<file path="src/rtl/spi_debug_master_if.sv">
// Write-request channel into the SPI debug master: one (addr, data) pair per
// valid/ready handshake on sys_clk.
interface spi_debug_master_if;
  logic       wr_valid;
  logic       wr_ready;
  logic [7:0] wr_addr;
  logic [7:0] wr_data;

  modport master (output wr_valid, output wr_addr, output wr_data, input wr_ready);
  modport slave  (input wr_valid, input wr_addr, input wr_data, output wr_ready);
endinterface

</file>
<file path="src/rtl/spi_debug_master.sv">
// SPI initiator for the slave-side debug write port. Each frame is a run of
// GAP pulses with CS deasserted (they realign the slave bit counter), then CS
// low, the address byte, one or more data bytes, and CS high. Bits go out LSB
// first and are sampled by the slave on the rising edge of spi_clk.
//
// state  | meaning
// -------+-----------------------------------------------------------------
// IDLE   | CS high, SCLK low, waiting for a write request
// GAP    | CS high, emitting GAP_PULSES SCLK pulses to reset the slave
// SETUP  | CS low, SCLK low for one half-period, address LSB on MOSI
// SHIFT  | shifting out the address+data (16 bits) or burst data (8 bits)
// DECIDE | one cycle: extend the frame with a same-address write, or close
module spi_debug_master #(
  parameter int unsigned CLK_DIV    = 4,
  parameter int unsigned GAP_PULSES = 1,
  parameter bit          BURST_EN   = 1'b1
) (
  input  logic               sys_clk,
  input  logic               sys_rst_n,
  spi_debug_master_if.slave  wr,
  output logic               busy,
  output logic               spi_clk,
  output logic               spi_cs_o,
  output logic               spi_data_o
);

  typedef enum logic [2:0] {IDLE, GAP, SETUP, SHIFT, DECIDE} state_t;

  localparam logic [15:0] DIV_LAST = 16'(CLK_DIV - 1);
  localparam logic [3:0]  GAP_LAST = 4'(GAP_PULSES - 1);

  state_t      state;
  state_t      state_nxt;
  logic [15:0] div_cnt;
  logic        phase;       // 0 = SCLK low half, 1 = SCLK high half
  logic [3:0]  pulse_cnt;
  logic [4:0]  bit_cnt;
  logic [15:0] shift_q;
  logic [7:0]  cur_addr;
  logic [7:0]  cur_data;
  logic        div_end;
  logic        burst_hit;
  logic        accept;

  assign div_end    = (div_cnt == DIV_LAST);
  assign burst_hit  = BURST_EN && wr.wr_valid && (wr.wr_addr == cur_addr);
  assign wr.wr_ready = (state == IDLE) || ((state == DECIDE) && burst_hit);
  assign accept     = wr.wr_valid && wr.wr_ready;

  // State register.
  always_ff @(posedge sys_clk or negedge sys_rst_n) begin
    if (!sys_rst_n) state <= IDLE;
    else            state <= state_nxt;
  end

  // Next-state decode; phase transitions happen at the end of a high half.
  always_comb begin
    state_nxt = state;
    case (state)
      IDLE:    if (accept) state_nxt = GAP;
      GAP:     if (div_end && phase && (pulse_cnt == GAP_LAST)) state_nxt = SETUP;
      SETUP:   if (div_end) state_nxt = SHIFT;
      SHIFT:   if (div_end && phase && (bit_cnt == 5'd1)) state_nxt = DECIDE;
      DECIDE:  state_nxt = burst_hit ? SHIFT : IDLE;
      default: state_nxt = IDLE;
    endcase
  end

  // Divider, pulse/bit counters, shift register and latched request.
  always_ff @(posedge sys_clk or negedge sys_rst_n) begin
    if (!sys_rst_n) begin
      div_cnt   <= '0;
      phase     <= 1'b0;
      pulse_cnt <= '0;
      bit_cnt   <= '0;
      shift_q   <= '0;
      cur_addr  <= '0;
      cur_data  <= '0;
    end else begin
      case (state)
        IDLE: begin
          div_cnt   <= '0;
          phase     <= 1'b0;
          pulse_cnt <= '0;
          if (accept) begin
            cur_addr <= wr.wr_addr;
            cur_data <= wr.wr_data;
          end
        end
        GAP: begin
          if (div_end) begin
            div_cnt <= '0;
            phase   <= ~phase;
            if (phase) pulse_cnt <= pulse_cnt + 4'd1;
          end else begin
            div_cnt <= div_cnt + 16'd1;
          end
        end
        SETUP: begin
          if (div_end) begin
            div_cnt <= '0;
            phase   <= 1'b0;
            shift_q <= {cur_data, cur_addr};
            bit_cnt <= 5'd16;
          end else begin
            div_cnt <= div_cnt + 16'd1;
          end
        end
        SHIFT: begin
          if (div_end) begin
            div_cnt <= '0;
            phase   <= ~phase;
            // Advance only as SCLK falls so MOSI never moves while SCLK is high.
            if (phase) begin
              shift_q <= {1'b0, shift_q[15:1]};
              bit_cnt <= bit_cnt - 5'd1;
            end
          end else begin
            div_cnt <= div_cnt + 16'd1;
          end
        end
        DECIDE: begin
          div_cnt <= '0;
          phase   <= 1'b0;
          if (burst_hit) begin
            cur_data <= wr.wr_data;
            shift_q  <= {8'h00, wr.wr_data};
            bit_cnt  <= 5'd8;
          end
        end
        default: begin
          div_cnt <= '0;
          phase   <= 1'b0;
        end
      endcase
    end
  end

  // Pin decode from state; DECIDE presents the burst byte's LSB a cycle early.
  always_comb begin
    busy       = (state != IDLE);
    spi_clk    = 1'b0;
    spi_cs_o   = 1'b1;
    spi_data_o = 1'b0;
    case (state)
      GAP: spi_clk = phase;
      SETUP: begin
        spi_cs_o   = 1'b0;
        spi_data_o = cur_addr[0];
      end
      SHIFT: begin
        spi_cs_o   = 1'b0;
        spi_clk    = phase;
        spi_data_o = shift_q[0];
      end
      DECIDE: begin
        spi_cs_o   = 1'b0;
        spi_data_o = burst_hit ? wr.wr_data[0] : 1'b0;
      end
      default: ;
    endcase
  end

endmodule

</file>
<file path="src/flat_wrapper.sv">
// flat-port wrapper written by rule: the top's interface ports become plain ports
module spi_debug_master_flat 
#(
  parameter int unsigned CLK_DIV    = 4,
  parameter int unsigned GAP_PULSES = 1,
  parameter bit          BURST_EN   = 1'b1
)
  (sys_clk, sys_rst_n, busy, spi_clk, spi_cs_o, spi_data_o, wr_wr_valid, wr_wr_addr, wr_wr_data, wr_wr_ready);
  spi_debug_master_if wr_i ();
  input  logic sys_clk;
  input  logic sys_rst_n;
  output logic busy;
  output logic spi_clk;
  output logic spi_cs_o;
  output logic spi_data_o;
  input wire logic [$bits(wr_i.wr_valid)-1:0] wr_wr_valid;
  input wire logic [$bits(wr_i.wr_addr)-1:0] wr_wr_addr;
  input wire logic [$bits(wr_i.wr_data)-1:0] wr_wr_data;
  output wire logic [$bits(wr_i.wr_ready)-1:0] wr_wr_ready;
  assign wr_i.wr_valid = wr_wr_valid;
  assign wr_i.wr_addr = wr_wr_addr;
  assign wr_i.wr_data = wr_wr_data;
  assign wr_wr_ready = wr_i.wr_ready;
  spi_debug_master #(.CLK_DIV(CLK_DIV), .GAP_PULSES(GAP_PULSES), .BURST_EN(BURST_EN)) u_core (.sys_clk(sys_clk), .sys_rst_n(sys_rst_n), .wr(wr_i), .busy(busy), .spi_clk(spi_clk), .spi_cs_o(spi_cs_o), .spi_data_o(spi_data_o));
endmodule
</file>
<file path="config.mk">
export PLATFORM = asap7
export DESIGN_NAME = spi_debug_master_flat
export DESIGN_NICKNAME = d
export VERILOG_FILES = /design/src/rtl/spi_debug_master_if.sv /design/src/rtl/spi_debug_master.sv /design/src/flat_wrapper.sv
export SDC_FILE = /design/constraint.sdc
export NUM_CORES = 1
export LEC_CHECK = 0
export ABC_CLOCK_PERIOD_IN_PS = 710
export BUFFER_PORTS_ARGS = -buffer_cell BUFx4_ASAP7_75t_R
export CAP_MARGIN = 20
export CORE_MARGIN = 1
export CORE_UTILIZATION = 31
export CORNER = WC
export DETAILED_ROUTE_END_ITERATION = 8
export PLACE_DENSITY = 0.54
export RECOVER_POWER = 100
export SLEW_MARGIN = 20
export SYNTH_ARGS = -nofsm -noshare
export SYNTH_HDL_FRONTEND = slang
export SYNTH_SLANG_ARGS = --single-unit
export TNS_END_PERCENT = 5
</file>
<file path="constraint.sdc">
# times in ps, capacitances in fF
create_clock -name sys_clk -period 710 [get_ports sys_clk]
set_clock_uncertainty 20 [all_clocks]
set_input_delay 71 -clock sys_clk [delete_from_list [all_inputs] [get_ports sys_clk]]
set_output_delay 71 -clock sys_clk [all_outputs]
set_load 5 [all_outputs]
</file>
Yosys cells after proc, flatten, opt, wreduce, memory -nomap -nowiden
Index checks and enable logic that the tools add are counted.
{"block": "totals", "out_inout_bits": 5, "romBits": 0, "n_memories": 0, "reg_bits": 61, "word_cells": 82, "inputBits": 19, "ramBits": 0, "latchBits": 0}
{"block": "classes", "n_mux": 31, "n_eq_ne": 17, "div": 0, "n_mul": 0, "n_shift": 0, "n_addsub": 3, "bitwise": 1, "reduce_logical": 22, "magnitude_cmp": 0}
{"cell": "two-way mux 16 bit", "n": 6}
{"cell": "case mux 16 bit (3 select lines)", "n": 1}
{"cell": "two-way mux 5 bit", "n": 4}
{"cell": "inequality test 2 x 1 -> 1 bit (second input constant)", "n": 10}
{"cell": "adder 16 x 1 -> 16 bit (second input constant)", "n": 1}
{"cell": "== test 16 x 2 -> 1 bit (second input constant)", "n": 1}
{"cell": "two-way mux 8 bit", "n": 2}
{"cell": "case mux 8 bit (2 select lines)", "n": 1}
{"cell": "case mux 3 bit (5 select lines)", "n": 1}
{"cell": "case mux 5 bit (3 select lines)", "n": 1}
{"cell": "two-way mux 3 bit", "n": 4}
{"cell": "== test 8 bit", "n": 1}
{"cell": "two-way mux 4 bit", "n": 2}
{"cell": "case mux 4 bit (2 select lines)", "n": 1}
{"cell": "== test 3 x 2 -> 1 bit (second input constant)", "n": 2}
{"cell": "logical AND 1 bit", "n": 6}
{"cell": "AND reduction 3 bit", "n": 2}
{"cell": "nonzero test 3 bit", "n": 2}
{"cell": "OR reduction 3 bit", "n": 2}
{"cell": "== test 5 x 1 -> 1 bit (second input constant)", "n": 1}
{"cell": "two-way mux 1 bit", "n": 5}
{"cell": "AND reduction 5 bit", "n": 1}
{"cell": "subtractor 5 x 1 -> 5 bit (second input constant)", "n": 1}
{"cell": "adder 4 x 1 -> 4 bit (second input constant)", "n": 1}
{"cell": "other kinds (13)", "n": 15}

Longest topological paths before layout
Gate-level depths: netlist of the first run.
{"block": "depth", "ltp_word": 7, "mapped_depth": 7, "mapped_depth_nobuf": 5}

Worst setup path after synthesis of the first run
OpenSTA, ideal clock, no wires.
{"block": "synth_timing", "path_kind": "register to register", "startpoint": "reg u_core.div_cnt[0]", "endpoint": "reg u_core.div_cnt[15]", "n_path_buf": 0, "setup_slack_ps": 190.1, "arrival_time_ps": 466.6, "t_required_ps": 656.7, "synth_period_minus_slack_ps": 519.9, "path_stages_with_launch": 6, "setup_time_ps": 33.3, "cell_sequence": "DFFASRHQNx1 > OR5x1 > OR4x1 > OR5x1 > XOR2x2 > AND2x4"}
{"block": "synth_via", "elab_chain_len": 3, "word_cells_on_any_way": 4, "classes_between": "add/sub (1); eq/ne (1); mux (2)"}
{"element": "from (decl)", "line": "spi_debug_master.sv:34", "rtl": "logic [15:0] div_cnt;"}
{"element": "from (signal assigned)", "line": "spi_debug_master.sv:96", "rtl": "div_cnt <= div_cnt + 16'd1;"}
{"element": "from (signal assigned)", "line": "spi_debug_master.sv:106", "rtl": "div_cnt <= div_cnt + 16'd1;"}
{"element": "from (signal assigned)", "line": "spi_debug_master.sv:119", "rtl": "div_cnt <= div_cnt + 16'd1;"}
{"element": "adder 16 x 1 -> 16 bit / == test 16 x 2 -> 1 bit (equally long branches)"}
{"element": "two-way mux 16 bit (*)", "line": "spi_debug_master.sv:91, spi_debug_master.sv:100, spi_debug_master.sv:110"}
{"element": "two-way mux 16 bit (*)"}
Every way passes the cells marked *; elsewhere a longest branch is shown, timed or not.
A chain may end at the register's enable or synchronous reset.

Final worst setup path of the first run
{"block": "layout_timing", "startpoint": "reg u_core.state[1]", "endpoint": "reg u_core.bit_cnt[4]"}
{"block": "layout_via", "elab_chain_len": 3, "word_cells_on_any_way": 10, "classes_between": "eq/ne (7); mux (1); reduce/logical (2)"}
{"element": "from (decl)", "line": "spi_debug_master.sv:32", "rtl": "state_t state;"}
{"element": "from (signal assigned)", "line": "spi_debug_master.sv:53", "rtl": "else state <= state_nxt;"}
{"element": "== test 3 x 2 -> 1 bit / == test 3 bit (equally long branches)", "line": "spi_debug_master.sv:80", "rtl": "case (state)"}
{"element": "inequality test 2 x 1 -> 1 bit (no source line) / nonzero test 3 bit (equally long branches)"}
{"element": "AND reduction 5 bit (no source line)"}
{"element": "to (signal assigned)", "line": "spi_debug_master.sv:116", "rtl": "bit_cnt <= bit_cnt - 5'd1;"}
{"element": "to (decl)", "line": "spi_debug_master.sv:37", "rtl": "logic [4:0] bit_cnt;"}
Several ways; a longest one is shown, not always the timed one.

==> impl_metrics.yaml, run 1 <==
clocking:
  clock_sinks: 61
  post-cts-setup-buffer-count: 0
  cts-buffers-inserted: 9
  cts-root-buf: "BUFx4"
  clk_latency_ps: 92
  htreeDepth: 3
  cts_tree: "done"
  path_clk_slew_ps: 31
  clockBufferDepth: 2
sta:
  rsz0062_at_grt: "no"
  tns_ps: 0
  final_max_slew_viol_count: 62
  layout_setup_ws_ps: 32.0
  worstMarginPinSlew_ps: 413
  period_share_pct: 95.5
  fmax_mhz: 1470
  hold_viol: 0
  setup_violations: 0
  max_slew_margin_pct: -29.1
  fin_crit_ps: 678
run:
  max_cap_viol_count: 0
finish:
  final_cell_area_um2: 59.1
  finalNonFillerCells: 527
  nets: 449
  final_cell_mix: "DFFASRHQNx1, TIEHIx1, INVx1, BUFx4, NAND2x1"
  drive_gt1_share_pct: 25.7
  area_growth_pct: 18.3
  nFillCells: 752
  diodes: 0
place:
  dpl.cell_count: 498
  gp_congestion: 0.535
  postPlaceCellArea_um2: 56.6
  io_buffers: 23
  place_hpwl_um: 712
  dp_slack_ps: 123
logic_synthesis:
  yosysSeqAreaShare_pct: 46.3
  syn_inst: 336
  ys_warn_count: 1
  syn_area_um2: 49.9
  synth-simple-area-share_pct: 24.0
  yosys.area_share.xor_xnor_pct: 2.57
  synth_top_cell_area_share_pct: 46.3
  synth_seq_cells: 61
  ys_top_cells_by_area: "DFFASRHQNx1, NAND2x1, AND3x1"
  yosys.area.top_type: "DFFASRHQNx1"
  synth_compound_gate_area_share_pct: 21.4
  synth_comb_area_leader: "simple AND/OR/NAND/NOR gates"
  ys_types: 35
  synth-adder-area-share_pct: 0
  syn_avg_cell_area_um2: 0.149
routing:
  first_pass_iters: 4
  viasPerCell: 6.87
  dr.first_iter.drc_count: 60
  drc_errors: 0
  avgRoutedWirePerCell_um: 1.95
  vias: 3621
  detail-route-antenna-nets: 0
  drt-total-wl_um: 1030
die:
  start_util_pct: 31.8
  die_x_um: 14.7
  core_area_um2: 157
  pin_count: 24
  die_area_um2: 216
  die_h_um: 14.7
  row_count: 46
worst_hold_path:
  hold_path_class: "input port to flop"
outcome:
  outcome: "complete, but fails checks"
  violations: "slew limit"
critical_path:
  crit_required_ps: 744
  crit_type: "flop to flop"
  cp-start-kind: "flop"
  end_kind: "flop"
  crit_fanout: 24
  arrival_ps: 712
pwr:
  irDropWorstVdd_uv: 697
  total_power_uw: 120
  p_per_area_nw_per_um2: 2040
  power_leakage_nw: 651
global_routing:
  gr-total-overflow: 0
  first_global_vias: 3182
  grt_start_max_net_pins: 62
  grt_pass1_wl_um: 1620
  grtUsageTotal_pct: 6.08
cell usage after synthesis:
cell type and instances:
OA21x2 15, AND4x2 1, AOI211x1 1, NAND2x1 28
OA222x2 7, AOI21x1 10, AO21x1 24, AND5x2 2
AO221x1 2, XOR2x2 7, AO32x1 7, AND2x4 1
BUFx2 17, AND3x1 24, OR3x1 16, AND2x2 9
OA22x2 3, AOI22x1 3, OAI22x1 11, TIEHIx1 1
NOR2x2 1, OR5x1 2, OR2x2 5, NOR2x1 14
NAND3x1 1, AND5x1 2, OA211x2 2, XNOR2x2 1
OA31x2 2, DFFASRHQNx1 61, INVx1 34, OR4x1 7
OAI21x1 2, AND4x1 12, BUFx3 1
flip-flops by register name, summed over array words and instances (netlist names):
signal	cells
u_core.div_cnt	16
u_core.cur_addr	8
u_core.state	3
u_core.bit_cnt	5
u_core.cur_data	8
u_core.phase	1
u_core.pulse_cnt	4
u_core.shift_q	16
metrics by stage:
step	hold WS (ps)	util (%)
after floorplan	22.8	-
after global placement	62.2	36.1
after detailed placement	62.6	36.1
after CTS	0.521	37.3
after global routing	0.0924	37.6
final	8.82	37.6
what timing repair did:
| item | CTS | global route |
|---|---|---|
| gates resized for setup | 0 | 0 |
| hold endpoints to repair | 5 | 8 |
| hold buffers | 5 | 8 |
| endpoints found under the setup margin | 0 | 0 |
cells by family (layout without fill, tap and decap cells):
family | count (synthesis) | after routing
AND/OR/NAND/NOR | 125 | 125
flip-flops | 61 | 61
other | 1 | 61
buffers and inverters | 52 | 91
AO/OA/AOI/OAI | 89 | 89
XOR/XNOR | 8 | 8
metal layers:
layer  up-vias  wire, um  GRT usage, %
M7           -         0             0
M1        1334         -             -
M3         181       484          11.1
M5           0        35          2.64
M6           0         0             0
M2        2071       441          14.7
M4          35        65          1.53
critical path: stages (launching register included):
cell         delay (ps)
DFFASRHQNx1         140
INVx1                55
AND2x2               69
AND4x1              172
NOR2x2              133
OAI22x1              45
worst paths after layout:
check                      depth (start not counted)                      startpoint                        endpoint  slack [ps]
max in group asynchronous                          1                       sys_rst_n   u_core.shift_q[9]$_DFFE_PN0P_         537
setup / recovery                                   5     u_core.state[1]$_DFFE_PN0P_   u_core.bit_cnt[4]$_DFFE_PN0P_          32
hold / removal                                     3                   wr_wr_data[0]  u_core.cur_data[0]$_DFFE_PN0P_           9
hold reg to reg                                    1  u_core.cur_data[7]$_DFFE_PN0P_  u_core.cur_data[7]$_DFFE_PN0P_          63
setup reg to reg                                   5     u_core.state[1]$_DFFE_PN0P_   u_core.bit_cnt[4]$_DFFE_PN0P_          32
min in group asynchronous                          1                       sys_rst_n     u_core.div_cnt[7]$_DFF_PN0_          55
area by class of cell:
type | instances | area (um2) | area share (%)
clock buffers | 13 | 1.31 | 2.22
clock inverters | 3 | 0.248 | 0.420
inverters | 34 | 1.49 | 2.52
multi-input cells | 222 | 23.9 | 40.5
flip-flops and latches | 61 | 23.1 | 39.2
well taps | 92 | 2.68 | 4.54
tie cells | 61 | 2.67 | 4.52
repair buffers | 41 | 3.63 | 6.15
power by group:
part | internal, mW | total, mW | switching [mW]
Clock | 0.0263 | 0.0552 | 0.0289
Combinational | 0.00326 | 0.00896 | 0.00522
Sequential | 0.0559 | 0.0561 | 0
Note: power is estimated with default switching activity, not from simulation.
==> run 2, diff against run 1 <==
--- a/config.mk
+++ b/config.mk
@@ -5,7 +5,6 @@
 export SDC_FILE = /design/constraint.sdc
 export NUM_CORES = 1
 export LEC_CHECK = 0
-export ABC_CLOCK_PERIOD_IN_PS = 710
 export BUFFER_PORTS_ARGS = -buffer_cell BUFx4_ASAP7_75t_R
 export CAP_MARGIN = 20
 export CORE_MARGIN = 1
==> constraint.sdc (replaced) <==
# times in ps, capacitances in fF
create_clock -name sys_clk -period 845 [get_ports sys_clk]
set_clock_uncertainty 20 [all_clocks]
set_input_delay 84.5 -clock sys_clk [delete_from_list [all_inputs] [get_ports sys_clk]]
set_output_delay 84.5 -clock sys_clk [all_outputs]
set_load 5 [all_outputs]
==> impl_metrics.yaml, run 2 (same netlist as run 1, synthesis figures left out) <==
critical_path:
  r2r_start: "u_core.state[0]$_DFFE_PN0P_"
  crit_fanout: 24
  cp-start-kind: "flop"
  crit_required_ps: 877
  crit_type: "flop to flop"
  end_kind: "flop"
  crit_family: "simple AND/OR/NAND/NOR gates"
  timing.critical_path.buf_inv: 1
  cpMaxStageDelayCell: "NOR2x1"
  arrival_ps: 807
  crit_start: "u_core.state[0]$_DFFE_PN0P_"
  crit_path_cell_trace: "INVx1, NAND2x1, AND4x1, NOR2x1, OAI22x1"
  slowest_delay_ps: 189
pwr:
  clockPowerShare_pct: 49.4
  seqPwrFrac_pct: 44.2
  irDropWorstVdd_uv: 472
  total_power_uw: 107
  p_per_area_nw_per_um2: 1840
  power_leakage_nw: 636
  internal_power_uw: 77.5
  p_sw_share_pct: 26.7
  p_sw_uw: 28.5
  combPwrFrac_pct: 6.4
outcome:
  violations: "slew limit"
  outcome: "complete, but fails checks"
clocking:
  cts-root-buf: "BUFx4"
  cts_tree: "done"
  clockBufferDepth: 2
  ctsResizeCount: 0
  hold_buffers: 0
  clk_latency_ps: 91
  clock_sinks: 61
  htreeDepth: 3
  path_clk_slew_ps: 31
  post-cts-setup-buffer-count: 0
  cts-buffers-inserted: 9
finish:
  regArea_um2: 23.1
  area_growth_pct: 16.2
  multi_input_area_um2: 23.9
  final_cell_mix: "DFFASRHQNx1, TIEHIx1, INVx1, BUFx4, NAND2x1"
  nets: 432
  drive_gt1_share_pct: 22.5
  largestRegisters: "u_core.div_cnt (16), u_core.shift_q (16)"
  fin_util_pct: 37.0
  diodes: 0
  nFillCells: 819
global_routing:
  gr-total-overflow: 0
  grtUsageTotal_pct: 5.98
  grt_start_max_net_pins: 62
  first_global_vias: 3305
  grt_pass1_wl_um: 1620
routing:
  avgRoutedWirePerCell_um: 1.97
  viasPerCell: 6.84
  dr.first_iter.drc_count: 115
  detail-route-antenna-nets: 0
  first_pass_iters: 4
  vias: 3487
  drc_errors: 0
  drt-total-wl_um: 1000
sta:
  max_slew_margin_pct: -30.8
  final_max_slew_viol_count: 62
  fmax_mhz: 1290
  hold_viol: 0
  worst_hold_slack_ps: 15.6
  layout_setup_ws_ps: 69.7
  period_share_pct: 91.8
  tns_ps: 0
  setup_violations: 0
  fin_crit_ps: 775
  worstMarginPinSlew_ps: 419
  rsz0062_at_grt: "no"
die:
  die_area_um2: 216
  start_util_pct: 31.8
  core_area_um2: 157
  pin_count: 24
  row_count: 46
  die_x_um: 14.7
  die_h_um: 14.7
place:
  place_hpwl_um: 689
  dp_slack_ps: 195
  gp_congestion: 0.551
  io_buffers: 23
worst_hold_path:
  hp-start: "wr_wr_addr[5]"
  hold_path_class: "input port to flop"
run:
  max_cap_viol_count: 0
run 2: cell type report:
type	count	area share, %
Clock inverter	2	0.276
Clock buffer	14	2.84
Tap cell	92	4.62
Tie cell	61	4.60
Sequential cell	61	39.9
Inverter	34	2.56
Multi-Input combinational cell	222	41.1
Timing Repair Buffer	24	4.12
run 2: final timing paths:
path | endpoint | slack [ps] | cells past startpoint
setup / recovery | u_core.bit_cnt[4]$_DFFE_PN0P_ | 70 | 5
hold / removal | u_core.cur_addr[5]$_DFFE_PN0P_ | 16 | 2
setup reg to reg | u_core.bit_cnt[4]$_DFFE_PN0P_ | 70 | 5
hold reg to reg | u_core.cur_data[3]$_DFFE_PN0P_ | 63 | 1
max in group asynchronous | u_core.shift_q[8]$_DFFE_PN0P_ | 655 | 1
min in group asynchronous | u_core.div_cnt[8]$_DFF_PN0_ | 70 | 1
run 2: power by group through the flow:
stage	Sequential, mW	Combinational [mW]	Clock (mW)
6_report	0.0472	0.00681	0.0527
5_1_grt	0.0471	0.00733	0.0558
4_1_cts	0.0471	0.00686	0.0535
3_5_place_dp	0.0484	0.00686	0
3_3_place_gp	0.0484	0.00688	0
2_1_floorplan	0.0484	0.00318	0
run 2: metal layers:
metal / track usage (%) / vias up / wire [um]
M4: 1.56 / 34 / 55
M7: 0 / - / 0
M2: 13.9 / 2029 / 421
M3: 11.4 / 124 / 492
M5: 2.42 / 0 / 34
M6: 0 / 0 / 0
M1: - / 1300 / -
run 2: through the flow:
stage | cells | instance area [um2]
after floorplan | 396 | 52.5
after global placement | 494 | 56.3
after detailed placement | 494 | 56.3
after CTS | 510 | 58.1
after global routing | 510 | 58.0
final | 510 | 58.0
==> run 3, diff against run 2 <==
--- a/config.mk
+++ b/config.mk
@@ -11,7 +11,7 @@
 export CORE_UTILIZATION = 31
 export CORNER = WC
 export DETAILED_ROUTE_END_ITERATION = 8
-export PLACE_DENSITY = 0.54
+export PLACE_DENSITY = 0.55
 export RECOVER_POWER = 100
 export SLEW_MARGIN = 20
 export SYNTH_ARGS = -nofsm -noshare
==> constraint.sdc (replaced) <==
# times in ps, capacitances in fF
create_clock -name sys_clk -period 682 [get_ports sys_clk]
set_clock_uncertainty 20 [all_clocks]
set_input_delay 68.2 -clock sys_clk [delete_from_list [all_inputs] [get_ports sys_clk]]
set_output_delay 68.2 -clock sys_clk [all_outputs]
set_load 5 [all_outputs]
==> impl_metrics.yaml, run 3 (same netlist as run 1, synthesis figures left out) <==
critical_path:
  crit_type: "flop to output pin"
  slowest_delay_ps: 141
  crit_fanout: 15
  cpMaxStageDelayCell: "DFFASRHQNx1"
  end_kind: "output pin"
  path_common_cell: "NOR2x1"
  crit_path_cell_trace: "NAND2x1, NOR2x1, AND5x2, NOR2x1, INVx1, BUFx4"
  arrival_ps: 535
  cp-start-kind: "flop"
  crit_required_ps: 594
  timing.critical_path.buf_inv: 2
  crit_family: "simple AND/OR/NAND/NOR gates"
sta:
  layout_setup_ws_ps: 59.3
  period_share_pct: 91.3
  rsz0062_at_grt: "no"
  fmax_mhz: 1610
  tns_ps: 0
  final_max_slew_viol_count: 62
  max_slew_margin_pct: -31.8
  hold_viol: 0
  setup_violations: 0
  fin_crit_ps: 623
  worstMarginPinSlew_ps: 422
finish:
  final_cell_mix: "DFFASRHQNx1, TIEHIx1, INVx1, BUFx4, NAND2x1"
  largestRegisters: "u_core.div_cnt (16), u_core.shift_q (16)"
  finalNonFillerCells: 531
  area_growth_pct: 19.4
  drive_gt1_share_pct: 26.4
  fin_util_pct: 38.0
  nFillCells: 788
  diodes: 0
  nets: 453
global_routing:
  first_global_vias: 3344
  grt_start_max_net_pins: 62
  grt_pass1_wl_um: 1670
  gr-total-overflow: 0
  grtUsageTotal_pct: 6.16
routing:
  detail-route-antenna-nets: 0
  drc_errors: 0
  vias: 3570
  dr.first_iter.drc_count: 93
  first_pass_iters: 4
  avgRoutedWirePerCell_um: 1.94
  viasPerCell: 6.72
  drt-total-wl_um: 1030
place:
  dpl.cell_count: 500
  place_hpwl_um: 721
  dp_slack_ps: 132
  gp_congestion: 0.573
  io_buffers: 23
clocking:
  hold_buffers: 8
  htreeDepth: 3
  cts_tree: "done"
  post-cts-setup-buffer-count: 0
  ctsResizeCount: 0
  clk_latency_ps: 93
  clockBufferDepth: 2
  cts-root-buf: "BUFx4"
  path_clk_slew_ps: 35
  clock_sinks: 61
  cts-buffers-inserted: 9
outcome:
  violations: "slew limit"
  outcome: "complete, but fails checks"
pwr:
  total_power_uw: 134
  p_per_area_nw_per_um2: 2250
  power_leakage_nw: 664
  irDropWorstVdd_uv: 851
die:
  row_count: 46
  start_util_pct: 31.8
  pin_count: 24
  core_area_um2: 157
  die_x_um: 14.7
  die_h_um: 14.7
  die_area_um2: 216
worst_hold_path:
  hold_path_class: "input port to flop"
run:
  max_cap_viol_count: 0
==> run 3: cell count changes in the layout (fill, tap and decap cells not counted), sizes merged <==
cell and change:
BUF +19, INV +2
==> run 3: worst reg2reg max path, stage by stage (launching register included) <==
cell and delay [ps]:
DFFASRHQNx1 141, INVx1 59, AND2x2 72, AND4x2 102, NOR2x1 127, OAI22x1 54
==> run 3: power breakdown <==
part | switching (mW) | internal [mW]
registers | 0 | 0.0582
clock network | 0.0324 | 0.0341
logic | 0.00549 | 0.00351
total | 0.0379 | 0.0958
==> run 3: path summary, 6_finish.rpt <==
kind                       slack [ps]  cells after the start                      startpoint                        endpoint
setup / recovery                   59                      6     u_core.state[1]$_DFFE_PN0P_                     wr_wr_ready
hold / removal                     13                      4                   wr_wr_addr[7]  u_core.cur_addr[7]$_DFFE_PN0P_
setup reg to reg                   66                      5     u_core.state[1]$_DFFE_PN0P_   u_core.bit_cnt[3]$_DFFE_PN0P_
hold reg to reg                    63                      1  u_core.shift_q[14]$_DFFE_PN0P_  u_core.shift_q[14]$_DFFE_PN0P_
max in group asynchronous         486                      2                       sys_rst_n  u_core.cur_data[4]$_DFFE_PN0P_
min in group asynchronous          72                      2                       sys_rst_n     u_core.div_cnt[6]$_DFF_PN0_
==> run 3: cell type report <==
type | instances | area [um2] | area share, %
tie cells | 61 | 2.67 | 4.48
multi-input cells | 222 | 23.9 | 40.1
clock inverters | 4 | 0.335 | 0.563
clock buffers | 12 | 1.50 | 2.52
repair buffers | 45 | 3.92 | 6.58
inverters | 34 | 1.49 | 2.50
well taps | 92 | 2.68 | 4.50
flip-flops and latches | 61 | 23.1 | 38.8
==> run 3: routing by layer <==
metal	track usage, %	vias to the layer above	wire length, um
M7	0	-	0
M2	14.3	2038	417
M5	1.96	0	33
M1	-	1342	-
M4	1.88	33	71
M6	0	0	0
M3	12.0	157	506
==> run 3: through the flow <==
stage / cell area, um2 / hold WS, ps
floorplan: 52.5 / 20.0
global placement: 56.7 / 61.8
detailed placement: 56.7 / 63.0
CTS: 59.2 / 0.0127
global route: 59.6 / 9.21
finish: 59.6 / 12.7
